## config.mk

```make
export PLATFORM = asap7
export DESIGN_NAME = rc4_decrypt_core
export DESIGN_NICKNAME = d
export VERILOG_FILES = /design/src/rtl/rc4_decrypt_core.sv
export SDC_FILE = /design/constraint.sdc
export NUM_CORES = 1
export LEC_CHECK = 0
export BUFFER_PORTS_ARGS = -buffer_cell BUFx2_ASAP7_75t_R
export CORE_MARGIN = 1
export CORE_UTILIZATION = 60
export CORNER = BC
export CTS_CLUSTER_SIZE = 30
export DETAILED_ROUTE_END_ITERATION = 6
export PLACE_DENSITY = 0.93
export SETUP_SLACK_MARGIN = 5.0
export SLEW_MARGIN = 25
export SYNTH_ARGS = -nofsm -noshare
export SYNTH_HDL_FRONTEND = slang
export SYNTH_SLANG_ARGS = --single-unit
export TNS_END_PERCENT = 100
```

## constraint.sdc

```tcl
# times in ps, capacitances in fF
create_clock -name clk -period 560 [get_ports clk]
set_input_delay 56 -clock clk [delete_from_list [all_inputs] [get_ports clk]]
set_output_delay 56 -clock clk [all_outputs]
set_load 10 [all_outputs]
```

## src/rtl/rc4_decrypt_core.sv

```systemverilog
// RC4 decryption engine: S-box init, key scheduling, then keystream XOR of the encrypted ROM into the decrypted RAM.
// Optional macro RC4_CHECK_EN: abort the run at the first plaintext byte outside 'a'..'z' / space.
module rc4_decrypt_core #(
   parameter int KEY_BYTES = 3,
   parameter int MSG_LEN   = 32,
   parameter int MSG_AW    = 5
) (
   input  logic                   clk,
   input  logic                   reset,
   input  logic                   start,
   input  logic [8*KEY_BYTES-1:0] secret_key,
   output logic                   busy,
   output logic                   done,
   output logic                   key_valid,
   output logic [7:0]             s_mem_addr,
   output logic [7:0]             s_mem_data_in,
   output logic                   s_mem_write,
   input  logic [7:0]             s_mem_data_out,
   output logic [MSG_AW-1:0]      e_mem_addr,
   input  logic [7:0]             e_mem_data_out,
   output logic [MSG_AW-1:0]      d_mem_addr,
   output logic [7:0]             d_mem_data_in,
   output logic                   d_mem_write
);

   typedef enum logic [4:0] {
      S_IDLE, S_INIT,
      S_K_RDI, S_K_WTI, S_K_RDJ, S_K_WTJ, S_K_WRI, S_K_WRJ,
      S_P_RDI, S_P_WTI, S_P_RDJ, S_P_WTJ, S_P_WRI, S_P_WRJ, S_P_RDF, S_P_WTF, S_P_OUT,
      S_FINISH
   } state_t;

   localparam logic [3:0]        KEY_LAST = 4'(KEY_BYTES - 1);
   localparam logic [MSG_AW-1:0] MSG_LAST = MSG_AW'(MSG_LEN - 1);

   state_t                 r_state, w_state_n;
   logic [8*KEY_BYTES-1:0] r_key, w_key_n;
   logic [7:0]             r_i, w_i_n, r_j, w_j_n, r_si, w_si_n, r_sj, w_sj_n, r_e, w_e_n;
   logic [3:0]             r_kidx, w_kidx_n;
   logic [MSG_AW-1:0]      r_k, w_k_n;
   logic [7:0]             r_s_addr, w_s_addr_n, r_s_din, w_s_din_n;
   logic                   r_s_we, w_s_we_n;
   logic [MSG_AW-1:0]      r_e_addr, w_e_addr_n, r_d_addr, w_d_addr_n;
   logic [7:0]             r_d_din, w_d_din_n;
   logic                   r_d_we, w_d_we_n;
   logic                   r_busy, w_busy_n, r_done, w_done_n, r_valid, w_valid_n;
   logic [7:0]             w_kb [16];
   logic [7:0]             w_j_ksa, w_j_prga, w_fout;
   logic                   w_ok;

   // Key bytes laid out MSB-first; unused slots read as zero.
   for (genvar b = 0; b < 16; b++) begin : g_kb
      if (b < KEY_BYTES) begin : g_on
         assign w_kb[b] = r_key[8*(KEY_BYTES-1-b) +: 8];
      end else begin : g_off
         assign w_kb[b] = '0;
      end
   end

   assign w_j_ksa  = r_j + s_mem_data_out + w_kb[r_kidx];
   assign w_j_prga = r_j + s_mem_data_out;
   assign w_fout   = s_mem_data_out ^ r_e;

`ifdef RC4_CHECK_EN
   assign w_ok = ((w_fout >= 8'h61) && (w_fout <= 8'h7A)) || (w_fout == 8'h20);
`else
   assign w_ok = 1'b1;
`endif

   always_ff @(posedge clk or posedge reset) begin
      if (reset) begin
         r_state  <= S_IDLE;
         r_key    <= '0;
         r_i      <= '0;
         r_j      <= '0;
         r_si     <= '0;
         r_sj     <= '0;
         r_e      <= '0;
         r_kidx   <= '0;
         r_k      <= '0;
         r_s_addr <= '0;
         r_s_din  <= '0;
         r_s_we   <= 1'b0;
         r_e_addr <= '0;
         r_d_addr <= '0;
         r_d_din  <= '0;
         r_d_we   <= 1'b0;
         r_busy   <= 1'b0;
         r_done   <= 1'b0;
         r_valid  <= 1'b0;
      end else begin
         r_state  <= w_state_n;
         r_key    <= w_key_n;
         r_i      <= w_i_n;
         r_j      <= w_j_n;
         r_si     <= w_si_n;
         r_sj     <= w_sj_n;
         r_e      <= w_e_n;
         r_kidx   <= w_kidx_n;
         r_k      <= w_k_n;
         r_s_addr <= w_s_addr_n;
         r_s_din  <= w_s_din_n;
         r_s_we   <= w_s_we_n;
         r_e_addr <= w_e_addr_n;
         r_d_addr <= w_d_addr_n;
         r_d_din  <= w_d_din_n;
         r_d_we   <= w_d_we_n;
         r_busy   <= w_busy_n;
         r_done   <= w_done_n;
         r_valid  <= w_valid_n;
      end
   end

   // Reads are issued one state, waited one state, consumed the next (sync RAM latency).
   always_comb begin
      w_state_n  = r_state;
      w_key_n    = r_key;
      w_i_n      = r_i;
      w_j_n      = r_j;
      w_si_n     = r_si;
      w_sj_n     = r_sj;
      w_e_n      = r_e;
      w_kidx_n   = r_kidx;
      w_k_n      = r_k;
      w_s_addr_n = r_s_addr;
      w_s_din_n  = r_s_din;
      w_s_we_n   = 1'b0;
      w_e_addr_n = r_e_addr;
      w_d_addr_n = r_d_addr;
      w_d_din_n  = r_d_din;
      w_d_we_n   = 1'b0;
      w_busy_n   = r_busy;
      w_done_n   = r_done;
      w_valid_n  = r_valid;
      case (r_state)
         S_IDLE: begin
            if (start) begin
               w_key_n   = secret_key;
               w_done_n  = 1'b0;
               w_valid_n = 1'b0;
               w_busy_n  = 1'b1;
               w_i_n     = '0;
               w_state_n = S_INIT;
            end
         end
         S_INIT: begin
            w_s_addr_n = r_i;
            w_s_din_n  = r_i;
            w_s_we_n   = 1'b1;
            w_i_n      = r_i + 8'd1;
            if (r_i == 8'hFF) begin
               w_j_n     = '0;
               w_kidx_n  = '0;
               w_state_n = S_K_RDI;
            end
         end
         S_K_RDI: begin
            w_s_addr_n = r_i;
            w_state_n  = S_K_WTI;
         end
         S_K_WTI: w_state_n = S_K_RDJ;
         S_K_RDJ: begin
            w_si_n     = s_mem_data_out;
            w_j_n      = w_j_ksa;
            w_s_addr_n = w_j_ksa;
            w_state_n  = S_K_WTJ;
         end
         S_K_WTJ: w_state_n = S_K_WRI;
         S_K_WRI: begin
            w_s_addr_n = r_i;
            w_s_din_n  = s_mem_data_out;
            w_s_we_n   = 1'b1;
            w_state_n  = S_K_WRJ;
         end
         S_K_WRJ: begin
            w_s_addr_n = r_j;
            w_s_din_n  = r_si;
            w_s_we_n   = 1'b1;
            w_i_n      = r_i + 8'd1;
            w_kidx_n   = (r_kidx == KEY_LAST) ? 4'd0 : r_kidx + 4'd1;
            if (r_i == 8'hFF) begin
               w_j_n     = '0;
               w_k_n     = '0;
               w_state_n = S_P_RDI;
            end else begin
               w_state_n = S_K_RDI;
            end
         end
         S_P_RDI: begin
            w_i_n      = r_i + 8'd1;
            w_s_addr_n = r_i + 8'd1;
            w_e_addr_n = r_k;
            w_state_n  = S_P_WTI;
         end
         S_P_WTI: w_state_n = S_P_RDJ;
         S_P_RDJ: begin
            w_si_n     = s_mem_data_out;
            w_j_n      = w_j_prga;
            w_s_addr_n = w_j_prga;
            w_e_n      = e_mem_data_out;
            w_state_n  = S_P_WTJ;
         end
         S_P_WTJ: w_state_n = S_P_WRI;
         S_P_WRI: begin
            w_sj_n     = s_mem_data_out;
            w_s_addr_n = r_i;
            w_s_din_n  = s_mem_data_out;
            w_s_we_n   = 1'b1;
            w_state_n  = S_P_WRJ;
         end
         S_P_WRJ: begin
            w_s_addr_n = r_j;
            w_s_din_n  = r_si;
            w_s_we_n   = 1'b1;
            w_state_n  = S_P_RDF;
         end
         S_P_RDF: begin
            w_s_addr_n = r_si + r_sj;
            w_state_n  = S_P_WTF;
         end
         S_P_WTF: w_state_n = S_P_OUT;
         S_P_OUT: begin
            w_d_addr_n = r_k;
            w_d_din_n  = w_fout;
            w_d_we_n   = 1'b1;
            w_k_n      = r_k + 1'b1;
            if (!w_ok || (r_k == MSG_LAST)) begin
               w_valid_n = w_ok;
               w_state_n = S_FINISH;
            end else begin
               w_state_n = S_P_RDI;
            end
         end
         S_FINISH: begin
            w_busy_n  = 1'b0;
            w_done_n  = 1'b1;
            w_state_n = S_IDLE;
         end
         default: w_state_n = S_IDLE;
      endcase
   end

   assign busy          = r_busy;
   assign done          = r_done;
   assign key_valid     = r_valid;
   assign s_mem_addr    = r_s_addr;
   assign s_mem_data_in = r_s_din;
   assign s_mem_write   = r_s_we;
   assign e_mem_addr    = r_e_addr;
   assign d_mem_addr    = r_d_addr;
   assign d_mem_data_in = r_d_din;
   assign d_mem_write   = r_d_we;

endmodule
```

## asap7_excerpts/config.mk

```make
# Excerpt of asap7/config.mk
# A value set with ?= is a default, which the design's own settings replace.
export DONT_USE_CELLS          = *x1p*_ASAP7* *xp*_ASAP7*
export DONT_USE_CELLS          += SDF* ICG*
export IO_PLACER_H             ?= M4
export IO_PLACER_V             ?= M5
export MIN_ROUTING_LAYER       ?= M2
export MIN_CLK_ROUTING_LAYER   ?= M4
export MAX_ROUTING_LAYER       ?= M7
```

## asap7_excerpts/tech.lef

```lef
# Excerpt of asap7/lef/asap7_tech_1x_201209.lef
LAYER M2
  TYPE ROUTING ;
  DIRECTION HORIZONTAL ;
  WIDTH 0.018 ;
  PITCH 0.045 0.036 ;
END M2
LAYER M3
  TYPE ROUTING ;
  DIRECTION VERTICAL ;
  PITCH 0.036 ;
  WIDTH 0.018 ;
END M3
LAYER M4
  TYPE ROUTING ;
  DIRECTION HORIZONTAL ;
  PITCH 0.048 ;
  WIDTH 0.024 ;
END M4
LAYER M5
  TYPE ROUTING ;
  DIRECTION VERTICAL ;
  PITCH 0.048 ;
  WIDTH 0.024 ;
END M5
LAYER M6
  TYPE ROUTING ;
  DIRECTION HORIZONTAL ;
  PITCH 0.064 ;
  WIDTH 0.032 ;
END M6
LAYER M7
  TYPE ROUTING ;
  DIRECTION VERTICAL ;
  PITCH 0.064 ;
  WIDTH 0.032 ;
  TYPE ROUTING ;
  DIRECTION VERTICAL ;
END M7
# Excerpt of asap7/lef/asap7sc7p5t_28_R_1x_220121a.lef
SITE asap7sc7p5t
  CLASS CORE ;
  SIZE 0.054 BY 0.270 ;
END asap7sc7p5t
```

## asap7_excerpts/setRC.tcl

```tcl
# Excerpt of asap7/setRC.tcl
# kohm/um and fF/um, for estimates until the routed wires are extracted.
set_layer_rc -layer M2 -resistance 4.62311E-02 -capacitance 1.84542E-01
set_layer_rc -layer M3 -resistance 3.63251E-02 -capacitance 1.53955E-01
set_layer_rc -layer M4 -resistance 2.03083E-02 -capacitance 1.89434E-01
set_layer_rc -layer M5 -resistance 1.93005E-02 -capacitance 1.71593E-01
set_layer_rc -layer M6 -resistance 1.18619E-02 -capacitance 1.76146E-01
set_layer_rc -layer M7 -resistance 1.25311E-02 -capacitance 1.47030E-01
set_wire_rc -signal -resistance 3.23151E-02 -capacitance 1.73323E-01
set_wire_rc -clock -resistance 5.13971E-02 -capacitance 1.44549E-01
```

## asap7_excerpts/cells.lib

```liberty
/* Parts of the Liberty data used for synthesis and timing (excerpt, values as in the source).
   Cells: for some kinds of gate, the type with the most total area after synthesis. It also covers
   part of the worst setup path after synthesis. Some of that path's arcs have their delay table,
   with only the index points near the path's slews and loads. Of an arc's conditions, only those
   that set its delay on the path are kept. The other tables are samples, cut to their first index
   points. All files have the units and conditions of the first. Other cells, attributes and tables
   are omitted. */
/* asap7/lib/NLDM/asap7sc7p5t_INVBUF_RVT_FF_nldm_220122.lib.gz */
library (asap7sc7p5t_INVBUF_RVT_FF_nldm_211120) {
  delay_model : table_lookup;
  capacitive_load_unit (1,ff);
  leakage_power_unit : "1pW";
  time_unit : "1ps";
  voltage_unit : "1V";
  nom_temperature : 0;
  nom_voltage : 0.77;
  operating_conditions (PVT_0P77V_0C) {
    process : 1;
    temperature : 0;
    voltage : 0.77;
  }
  lu_table_template (delay_template_7x7_x1) {
    variable_1 : input_net_transition;
    variable_2 : total_output_net_capacitance;
  }
  cell (BUFx2_ASAP7_75t_R) {
    area : 0.0729;
    pin (Y) {
      direction : output;
      function : "A";
      max_capacitance : 92.16;
      timing () {
        related_pin : "A";
        timing_sense : positive_unate;
        timing_type : combinational;
        cell_fall (delay_template_7x7_x1) {
          index_1 ("5, 10");
          index_2 ("5.76, 11.52");
          values ( \
            "19.421, 26.363", \
            "21.0313, 27.9712" \
          );
        }
      }
    }
    pin (A) {
      direction : input;
      capacitance : 0.577042;
      rise_capacitance : 0.577042;
      fall_capacitance : 0.576706;
    }
  }
  cell (INVx1_ASAP7_75t_R) {
    area : 0.04374;
    pin (Y) {
      direction : output;
      function : "!A";
      max_capacitance : 46.08;
      timing () {
        related_pin : "A";
        timing_sense : negative_unate;
        timing_type : combinational;
        cell_rise (delay_template_7x7_x1) {
          index_1 ("5, 10");
          index_2 ("1.44, 2.88, 5.76");
          values ( \
            "7.10554, 10.9386, 18.4988", \
            "8.77241, 12.5882, 20.1878" \
          );
        }
      }
    }
    pin (A) {
      direction : input;
      capacitance : 0.683716;
      rise_capacitance : 0.683678;
      fall_capacitance : 0.683716;
    }
  }
}
/* asap7/lib/NLDM/asap7sc7p5t_OA_RVT_FF_nldm_211120.lib.gz */
library (asap7sc7p5t_OA_RVT_FF_nldm_211120) {
  lu_table_template (delay_template_7x7_x1) {
    variable_1 : input_net_transition;
    variable_2 : total_output_net_capacitance;
  }
  power_lut_template (power_template_7x7_x1) {
    variable_1 : input_transition_time;
    variable_2 : total_output_net_capacitance;
  }
  cell (OA21x2_ASAP7_75t_R) {
    area : 0.10206;
    leakage_power () {
      value : 118.393;
    }
    pin (Y) {
      direction : output;
      function : "(A1 * B) + (A2 * B)";
      max_capacitance : 92.16;
      internal_power () {
        related_pin : "B";
        when : "(!A1 * A2)";
        rise_power (power_template_7x7_x1) {
          index_1 ("5, 10, 20");
          index_2 ("1.44, 2.88");
          values ( \
            "0.2211, 0.231332", \
            "0.215092, 0.224645", \
            "0.210249, 0.217085" \
          );
        }
      }
    }
    pin (A1) {
      direction : input;
      capacitance : 0.618357;
      rise_capacitance : 0.61012;
      fall_capacitance : 0.618357;
    }
    pin (A2) {
      direction : input;
      capacitance : 0.64849;
      rise_capacitance : 0.64849;
      fall_capacitance : 0.648421;
    }
    pin (B) {
      direction : input;
      capacitance : 0.636321;
      rise_capacitance : 0.636321;
      fall_capacitance : 0.629252;
    }
  }
  cell (OA33x2_ASAP7_75t_R) {
    area : 0.1458;
    pin (Y) {
      direction : output;
      function : "(A1 * B1) + (A1 * B2) + (A1 * B3) + (A2 * B1) + (A2 * B2) + (A2 * B3) + (A3 * B1) + (A3 * B2) + (A3 * B3)";
      max_capacitance : 92.16;
      timing () {
        related_pin : "B2";
        timing_sense : positive_unate;
        timing_type : combinational;
        when : "(A1 * !A2 * !A3 * !B1 * !B3)";
        cell_fall (delay_template_7x7_x1) {
          index_1 ("5, 10, 20");
          index_2 ("1.44, 2.88, 5.76");
          values ( \
            "25.7224, 29.0247, 34.2362", \
            "26.7269, 30.0298, 35.2337", \
            "28.9022, 32.1996, 37.3941" \
          );
        }
      }
    }
    pin (A1) {
      direction : input;
      capacitance : 0.578531;
      rise_capacitance : 0.577624;
      fall_capacitance : 0.578531;
    }
    pin (A2) {
      direction : input;
      capacitance : 0.549407;
      rise_capacitance : 0.548142;
      fall_capacitance : 0.549407;
    }
    pin (A3) {
      direction : input;
      capacitance : 0.613542;
      rise_capacitance : 0.613542;
      fall_capacitance : 0.606359;
    }
    pin (B1) {
      direction : input;
      capacitance : 0.612837;
      rise_capacitance : 0.605274;
      fall_capacitance : 0.612837;
    }
    pin (B2) {
      direction : input;
      capacitance : 0.593412;
      rise_capacitance : 0.585787;
      fall_capacitance : 0.593412;
    }
    pin (B3) {
      direction : input;
      capacitance : 0.648884;
      rise_capacitance : 0.648884;
      fall_capacitance : 0.648572;
    }
  }
}
/* asap7/lib/NLDM/asap7sc7p5t_SIMPLE_RVT_FF_nldm_211120.lib.gz */
library (asap7sc7p5t_SIMPLE_RVT_FF_nldm_250407) {
  lu_table_template (delay_template_7x7) {
    variable_1 : input_net_transition;
    variable_2 : total_output_net_capacitance;
  }
  cell (AND2x2_ASAP7_75t_R) {
    area : 0.08748;
    pin (Y) {
      direction : output;
      function : "(A * B)";
      max_capacitance : 92.16;
      timing () {
        related_pin : "A";
        timing_sense : positive_unate;
        timing_type : combinational;
        cell_fall (delay_template_7x7) {
          index_1 ("20, 40");
          index_2 ("1.44, 2.88");
          values ( \
            "19.8157, 22.0731", \
            "25.0816, 27.4386" \
          );
        }
      }
    }
    pin (A) {
      direction : input;
      capacitance : 0.565527;
      rise_capacitance : 0.565527;
      fall_capacitance : 0.554236;
    }
    pin (B) {
      direction : input;
      capacitance : 0.577011;
      rise_capacitance : 0.576139;
      fall_capacitance : 0.577011;
    }
  }
  cell (FAx1_ASAP7_75t_R) {
    area : 0.20412;
    pin (CON) {
      direction : output;
      function : "(!A * !B) + (!A * !CI) + (!B * !CI)";
      max_capacitance : 46.08;
    }
    pin (SN) {
      direction : output;
      function : "(A * B * !CI) + (A * !B * CI) + (!A * B * CI) + (!A * !B * !CI)";
      max_capacitance : 46.08;
      timing () {
        related_pin : "CI";
        timing_sense : positive_unate;
        timing_type : combinational;
        when : "(!A * B)";
        cell_fall (delay_template_7x7) {
          index_1 ("5, 10, 20");
          index_2 ("1.44, 2.88, 5.76");
          values ( \
            "35.3848, 53.402, 89.0951", \
            "36.8233, 54.9027, 90.6886", \
            "39.8049, 57.9584, 93.8075" \
          );
        }
      }
      timing () {
        related_pin : "CI";
        timing_sense : non_unate;
        timing_type : combinational;
        cell_fall (delay_template_7x7) {
          index_1 ("10, 20");
          index_2 ("1.44, 2.88, 5.76");
          values ( \
            "36.8233, 54.9027, 90.6886", \
            "39.8049, 57.9584, 93.8075" \
          );
        }
      }
    }
    pin (A) {
      direction : input;
      capacitance : 2.04328;
      rise_capacitance : 2.04328;
      fall_capacitance : 2.0414;
    }
    pin (B) {
      direction : input;
      capacitance : 2.24198;
      rise_capacitance : 2.23871;
      fall_capacitance : 2.24198;
    }
    pin (CI) {
      direction : input;
      capacitance : 1.65129;
      rise_capacitance : 1.64904;
      fall_capacitance : 1.65129;
    }
  }
  cell (NAND2x1_ASAP7_75t_R) {
    area : 0.08748;
    cell_leakage_power : 73.0228;
    leakage_power () {
      value : 73.0228;
    }
    pin (Y) {
      direction : output;
      function : "(!A) + (!B)";
      max_capacitance : 46.08;
    }
    pin (A) {
      direction : input;
      capacitance : 1.07898;
      rise_capacitance : 1.07898;
      fall_capacitance : 1.04531;
    }
    pin (B) {
      direction : input;
      capacitance : 1.08055;
      rise_capacitance : 1.07894;
      fall_capacitance : 1.08055;
    }
  }
}
/* asap7/lib/NLDM/asap7sc7p5t_SEQ_RVT_FF_nldm_220123.lib */
library (asap7sc7p5t_SEQ_RVT_FF_nldm_220123) {
  power_lut_template (passive_power_template_7x1) {
    variable_1 : input_transition_time;
  }
  cell (DFFASRHQNx1_ASAP7_75t_R) {
    area : 0.37908;
    leakage_power () {
      value : 190.671;
    }
    pin (QN) {
      direction : output;
      function : "IQN";
      max_capacitance : 46.08;
    }
    pin (CLK) {
      direction : input;
      capacitance : 0.503152;
      rise_capacitance : 0.503152;
      fall_capacitance : 0.502958;
      internal_power () {
        when : "(!D * !RESETN * !SETN * !QN)";
        rise_power (passive_power_template_7x1) {
          index_1 ("5, 10");
          values ( \
            "0.3345, 0.32966" \
          );
        }
      }
    }
    pin (D) {
      direction : input;
      capacitance : 0.623429;
      rise_capacitance : 0.623429;
      fall_capacitance : 0.620511;
    }
    pin (RESETN) {
      direction : input;
      capacitance : 0.802909;
      rise_capacitance : 0.802909;
      fall_capacitance : 0.800303;
    }
    pin (SETN) {
      direction : input;
      capacitance : 1.16446;
      rise_capacitance : 1.16211;
      fall_capacitance : 1.16446;
    }
    ff (IQN,IQNN) {
      clear : "!SETN";
      clocked_on : "CLK";
      next_state : "!D";
      preset : "!RESETN";
    }
  }
}
```

Use of the excerpt's cells after synthesis
Instances and area: DFFASRHQNx1 (number 117, area 44.352 µm²); OA21x2 (number 81, area 8.267 µm²); NAND2x1 (number 69, area 6.036 µm²); INVx1 (number 99, area 4.330 µm²); BUFx2 (number 36, area 2.624 µm²); AND2x2 (number 24, area 2.100 µm²); FAx1 (number 10, area 2.041 µm²); OA33x2 (number 1, area 0.146 µm²); types not in the excerpt (38) (number 320, area 37.441 µm²); total (number 757, area 107.338 µm²).

Worst setup path after synthesis, arc by arc
Ideal clock, no wire load.

Path kind: in2reg. Arrival at the input port: 56.0 ps.

Arc by arc: BUFx2 (arc A -> Y, edge in and out fall -> fall, slew at the input 0.0 ps, fanout 9, load capacitance 7.10 fF, arc delay 19.4 ps, arrival at the output 75.4 ps); AND2x2 (arc A -> Y, edge in and out fall -> fall, slew at the input 20.5 ps, fanout 1, load capacitance 1.65 fF, arc delay 20.3 ps, arrival at the output 95.7 ps); FAx1 (arc CI -> CON, edge in and out fall -> rise, slew at the input 8.0 ps, fanout 3, load capacitance 2.87 fF, arc delay 25.8 ps, arrival at the output 121.5 ps); INVx1 (arc A -> Y, edge in and out rise -> fall, slew at the input 47.8 ps, fanout 1, load capacitance 1.65 fF, arc delay 14.6 ps, arrival at the output 136.0 ps); FAx1 (arc CI -> SN, edge in and out fall -> fall, slew at the input 18.3 ps, fanout 6, load capacitance 4.25 fF, arc delay 74.5 ps, arrival at the output 210.6 ps); OR2x2 (arc B -> Y, edge in and out fall -> fall, slew at the input 63.6 ps, fanout 1, load capacitance 0.59 fF, arc delay 27.6 ps, arrival at the output 238.2 ps); OA33x2 (arc B2 -> Y, edge in and out fall -> fall, slew at the input 7.9 ps, fanout 2, load capacitance 1.59 fF, arc delay 26.6 ps, arrival at the output 264.8 ps); OA211x2 (arc C -> Y, edge in and out fall -> fall, slew at the input 13.4 ps, fanout 2, load capacitance 1.48 fF, arc delay 29.9 ps, arrival at the output 294.6 ps); OR2x4 (arc A -> Y, edge in and out fall -> fall, slew at the input 11.4 ps, fanout 1, load capacitance 0.68 fF, arc delay 22.6 ps, arrival at the output 317.2 ps); INVx1 (arc A -> Y, edge in and out fall -> rise, slew at the input 7.9 ps, fanout 1, load capacitance 1.65 fF, arc delay 8.6 ps, arrival at the output 325.9 ps); FAx1 (arc CI -> SN, edge in and out rise -> fall, slew at the input 12.1 ps, fanout 2, load capacitance 1.76 fF, arc delay 41.5 ps, arrival at the output 367.3 ps); OA222x2 (arc B2 -> Y, edge in and out fall -> fall, slew at the input 33.0 ps, fanout 1, load capacitance 0.43 fF, arc delay 25.7 ps, arrival at the output 393.1 ps); OA211x2 (arc B -> Y, edge in and out fall -> fall, slew at the input 7.7 ps, fanout 1, load capacitance 0.43 fF, arc delay 24.4 ps, arrival at the output 417.5 ps); OA211x2 (arc B -> Y, edge in and out fall -> fall, slew at the input 8.7 ps, fanout 1, load capacitance 1.24 fF, arc delay 26.3 ps, arrival at the output 443.8 ps); AOI21x1 (arc B -> Y, edge in and out fall -> rise, slew at the input 10.8 ps, fanout 1, load capacitance 0.62 fF, arc delay 9.0 ps, arrival at the output 452.8 ps).

Data arrival time: 452.8 ps. Required time: 544.7 ps. Path slack: 92.0 ps.

==> results.cfg <==
[final_layout]
fin_cells = 1046
n_fill_cell = 812
ff_latch_area_sq_um = 44.35
multiInputGateArea_sq_um = 55.23
num-nets-final = 988
syn_to_final_growth_pct = 15.57
diodes = 0
final_cell_area_sq_um = 124.0
drive_above_1_share_pct = 34.60

[floorplanning]
design.core.area_sq_um = 176.5
die_y_microns = 15.38
start_util_pct = 60.83
dieWidth_microns = 15.38
die_area_sq_um = 236.4
num_rows = 49
ios = 82

[timing]
worst_pin_slew_ps = 135.3
drv_slew = 0
finalCritPeriodShare_pct = 85.64
slew_headroom_pct = 57.71
setup-tns-final_ps = 0
clock_skew_ps = 4.162
period_minus_slack_ps = 479.6
finalSetupViolations = 0
max_freq_mhz = 2085
finalHoldViolations = 0
rsz0062_at_grt = no

[logic_synthesis]
synth_common_cells = 117 x DFFASRHQNx1, 99 x INVx1, 81 x OA21x2
syn_inst = 757
synth-main-ff-cell = DFFASRHQNx1
ys_seq_elements = 117
avgSynthCellArea_sq_um = 0.1418
yosys-top-cells-area = DFFASRHQNx1 41%, OA21x2 7.7%, NAND2x1 5.6%
synth_area_sq_um = 107.3
synth_most_common_cell = DFFASRHQNx1
seq_area_frac_synth_pct = 41.32
synth.distinct_cells = 46
synth-async-reset-ratio_pct = 100.0
synth_top_area_cell = DFFASRHQNx1
yosys.area.top_type_share_pct = 41.32
yosys_warnings = 1

[clocking]
root_buffer = BUFx4
cts_buffers = 17
cts_resized = 0
htree_levels = 4
cts_tree = built
cts_setup_buffers = 0
path_clk_slew_ps = 11
clock_path_buffers = 2
cts-hold-fix-buffers = 0
clkSinkCount = 117
clk_latency_ps = 62

[global_route]
grt_use_m3_pct = 23.26
track_usage_pct = 11.61
grt_max_degree = 71
grtUsagem4_pct = 4.140
grt_use_m2_pct = 26.35
grt_overflow = 0
grt_pass1_vias = 6986
globalRoute.busiestLayer = M2
grt_first_pass_wirelength_mm = 3.459

[drt]
drt_iter0_drc = 183
wl_m3_mm = 1.083
post_drt_wl_per_cell_microns = 2.061
wl_m4_microns = 304
firstDrtPassIters = 4
wl_mm = 2.156
drc = 0
viasPerCell = 7.452
vias = 7795
ant_nets = 0
routedLengthm2_microns = 705

[power]
sw_frac_of_total_pct = 41.83
p_seq_share_pct = 22.7
p_per_area_nw_per_um2 = 18030
total_power_mw = 2.237
ir_worst_vdd_mv = 5.205
p_int_mw = 1.301
p_clk_share_pct = 16.7
p_sw_uw = 935.7
combPwrFrac_pct = 60.5
p_leak_nw = 65.37

[critical_path]
startpoint_type = flip-flop
r2r_cells = 15
timing.rr.start = r_j[0]
worst_r2r_endpoint = s_mem_addr[3]
crit_arrival_ps = 524
critPathKind = reg -> reg
path_max_fanout = 6
cp-end-kind = flip-flop
max_stage_delay_ps = 85
regToRegSetupSlack_ps = 80
crit_chain = INVx1 -> AND2x2 -> FAx1 -> INVx1 -> FAx1 -> OR2x2 -> OA33x2 -> OA211x2 -> OR2x4 -> INVx1 -> FAx1 -> OA222x2 -> OA211x2 -> OA211x2 -> AOI21x1
cp.required_ps = 605
cp_slowest_cell = FAx1

[place]
dp_hpwl_mm = 1.593
globalplace.congestion = 0.5890
portBuffers = 81
dp_cells = 1012
placed_area_sq_um = 118.1

[run_status]
status = finished, final reports clean

[hold_path]
min_path_type = in -> async

[flow_run]
cap_violations = 0
power groups by stage:
stage                     logic, mW  clock network (mW)  registers (mW)
after floorplan                1.27                   0           0.474
after global placement         1.32                   0           0.510
after detailed placement       1.34                   0           0.512
after CTS                      1.34               0.375           0.507
after global routing           1.40               0.386           0.514
final                          1.35               0.374           0.509
per-layer routing:
layer | share of wire (%) | up-vias
M7 | 0 | -
M2 | 33 | 4250
M5 | 2.9 | 0
M3 | 50 | 662
M6 | 0 | 0
M4 | 14 | 73
M1 | - | 2810
critical path, delay by kind of cell (launching register included):
kind,cells,cell delay [ps]
buffers and inverters,3,37
flip-flops,1,48
adder cells (fa/ha/maj),3,156
AO/OA/AOI/OAI,6,146
AND/OR/NAND/NOR,3,74
worst max path at each step:
stage	start	end	slack, ps	cells after the start
2_1_floorplan	s_mem_data_out[0]	s_mem_addr[3]	92	15
3_3_place_gp	s_mem_data_out[0]	s_mem_addr[3]	69	15
3_5_place_dp	s_mem_data_out[0]	s_mem_addr[3]	62	15
4_1_cts	r_j[0]	s_mem_addr[3]	84	15
5_1_grt	r_j[0]	s_mem_addr[3]	70	15
6_report	r_j[0]	s_mem_addr[3]	80	15
state kept, by name, indices dropped and copies added (netlist names), 8 cells and up:
register	cells
r_sj	8
d_mem_data_in	8
r_si	8
s_mem_addr	8
r_e	8
r_key	24
r_i	8
r_j	8
s_mem_data_in	8
layout make-up:
cell class | count | share of cell area, %
Multi-Input combinational cell | 497 | 44.52
Tie cell | 117 | 4.126
Inverter | 99 | 3.503
Tap cell | 98 | 2.304
Sequential cell | 117 | 35.75
Clock buffer | 23 | 3.620
Clock inverter | 9 | 0.6347
Timing Repair Buffer | 86 | 5.536
layout by cell type, fill, tap and decap left out, types with 6 or more instances in the layout:
| master | n |
|---|---|
| BUFx10 | 16 |
| XOR2x2 | 10 |
| XNOR2x2 | 25 |
| BUFx2 | 82 |
| AO211x2 | 6 |
| INVx1 | 98 |
| TIEHIx1 | 117 |
| OAI21x1 | 16 |
| FAx1 | 10 |
| AND3x1 | 26 |
| OR2x2 | 15 |
| AOI21x1 | 20 |
| AND2x2 | 24 |
| NOR2x1 | 13 |
| OA211x2 | 24 |
| OA21x2 | 81 |
| OR4x1 | 11 |
| AO21x1 | 60 |
| AO221x1 | 14 |
| OR3x1 | 18 |
| DFFASRHQNx1 | 117 |
| NAND2x1 | 69 |
cell families after synthesis:
family	Yosys count	synth area share, %
XOR/XNOR	36	5.393
flip-flops	117	41.32
AO/OA/AOI/OAI	251	26.76
buffers and inverters	142	7.186
AND/OR/NAND/NOR	195	16.79
adder cells (fa/ha/maj)	15	2.513
other	1	0.04075
metrics by stage:
step	util, %	worst slack, ps	hold slack, ps
6_report	70.30	80.44	3.270
5_1_grt	70.30	70.27	0.7400
4_1_cts	69.93	84.39	5.630
3_5_place_dp	66.94	62.16	39.44
3_3_place_gp	66.94	69.44	38.74
2_1_floorplan	-	91.96	37.01
Power figures use the tool's default switching activity.
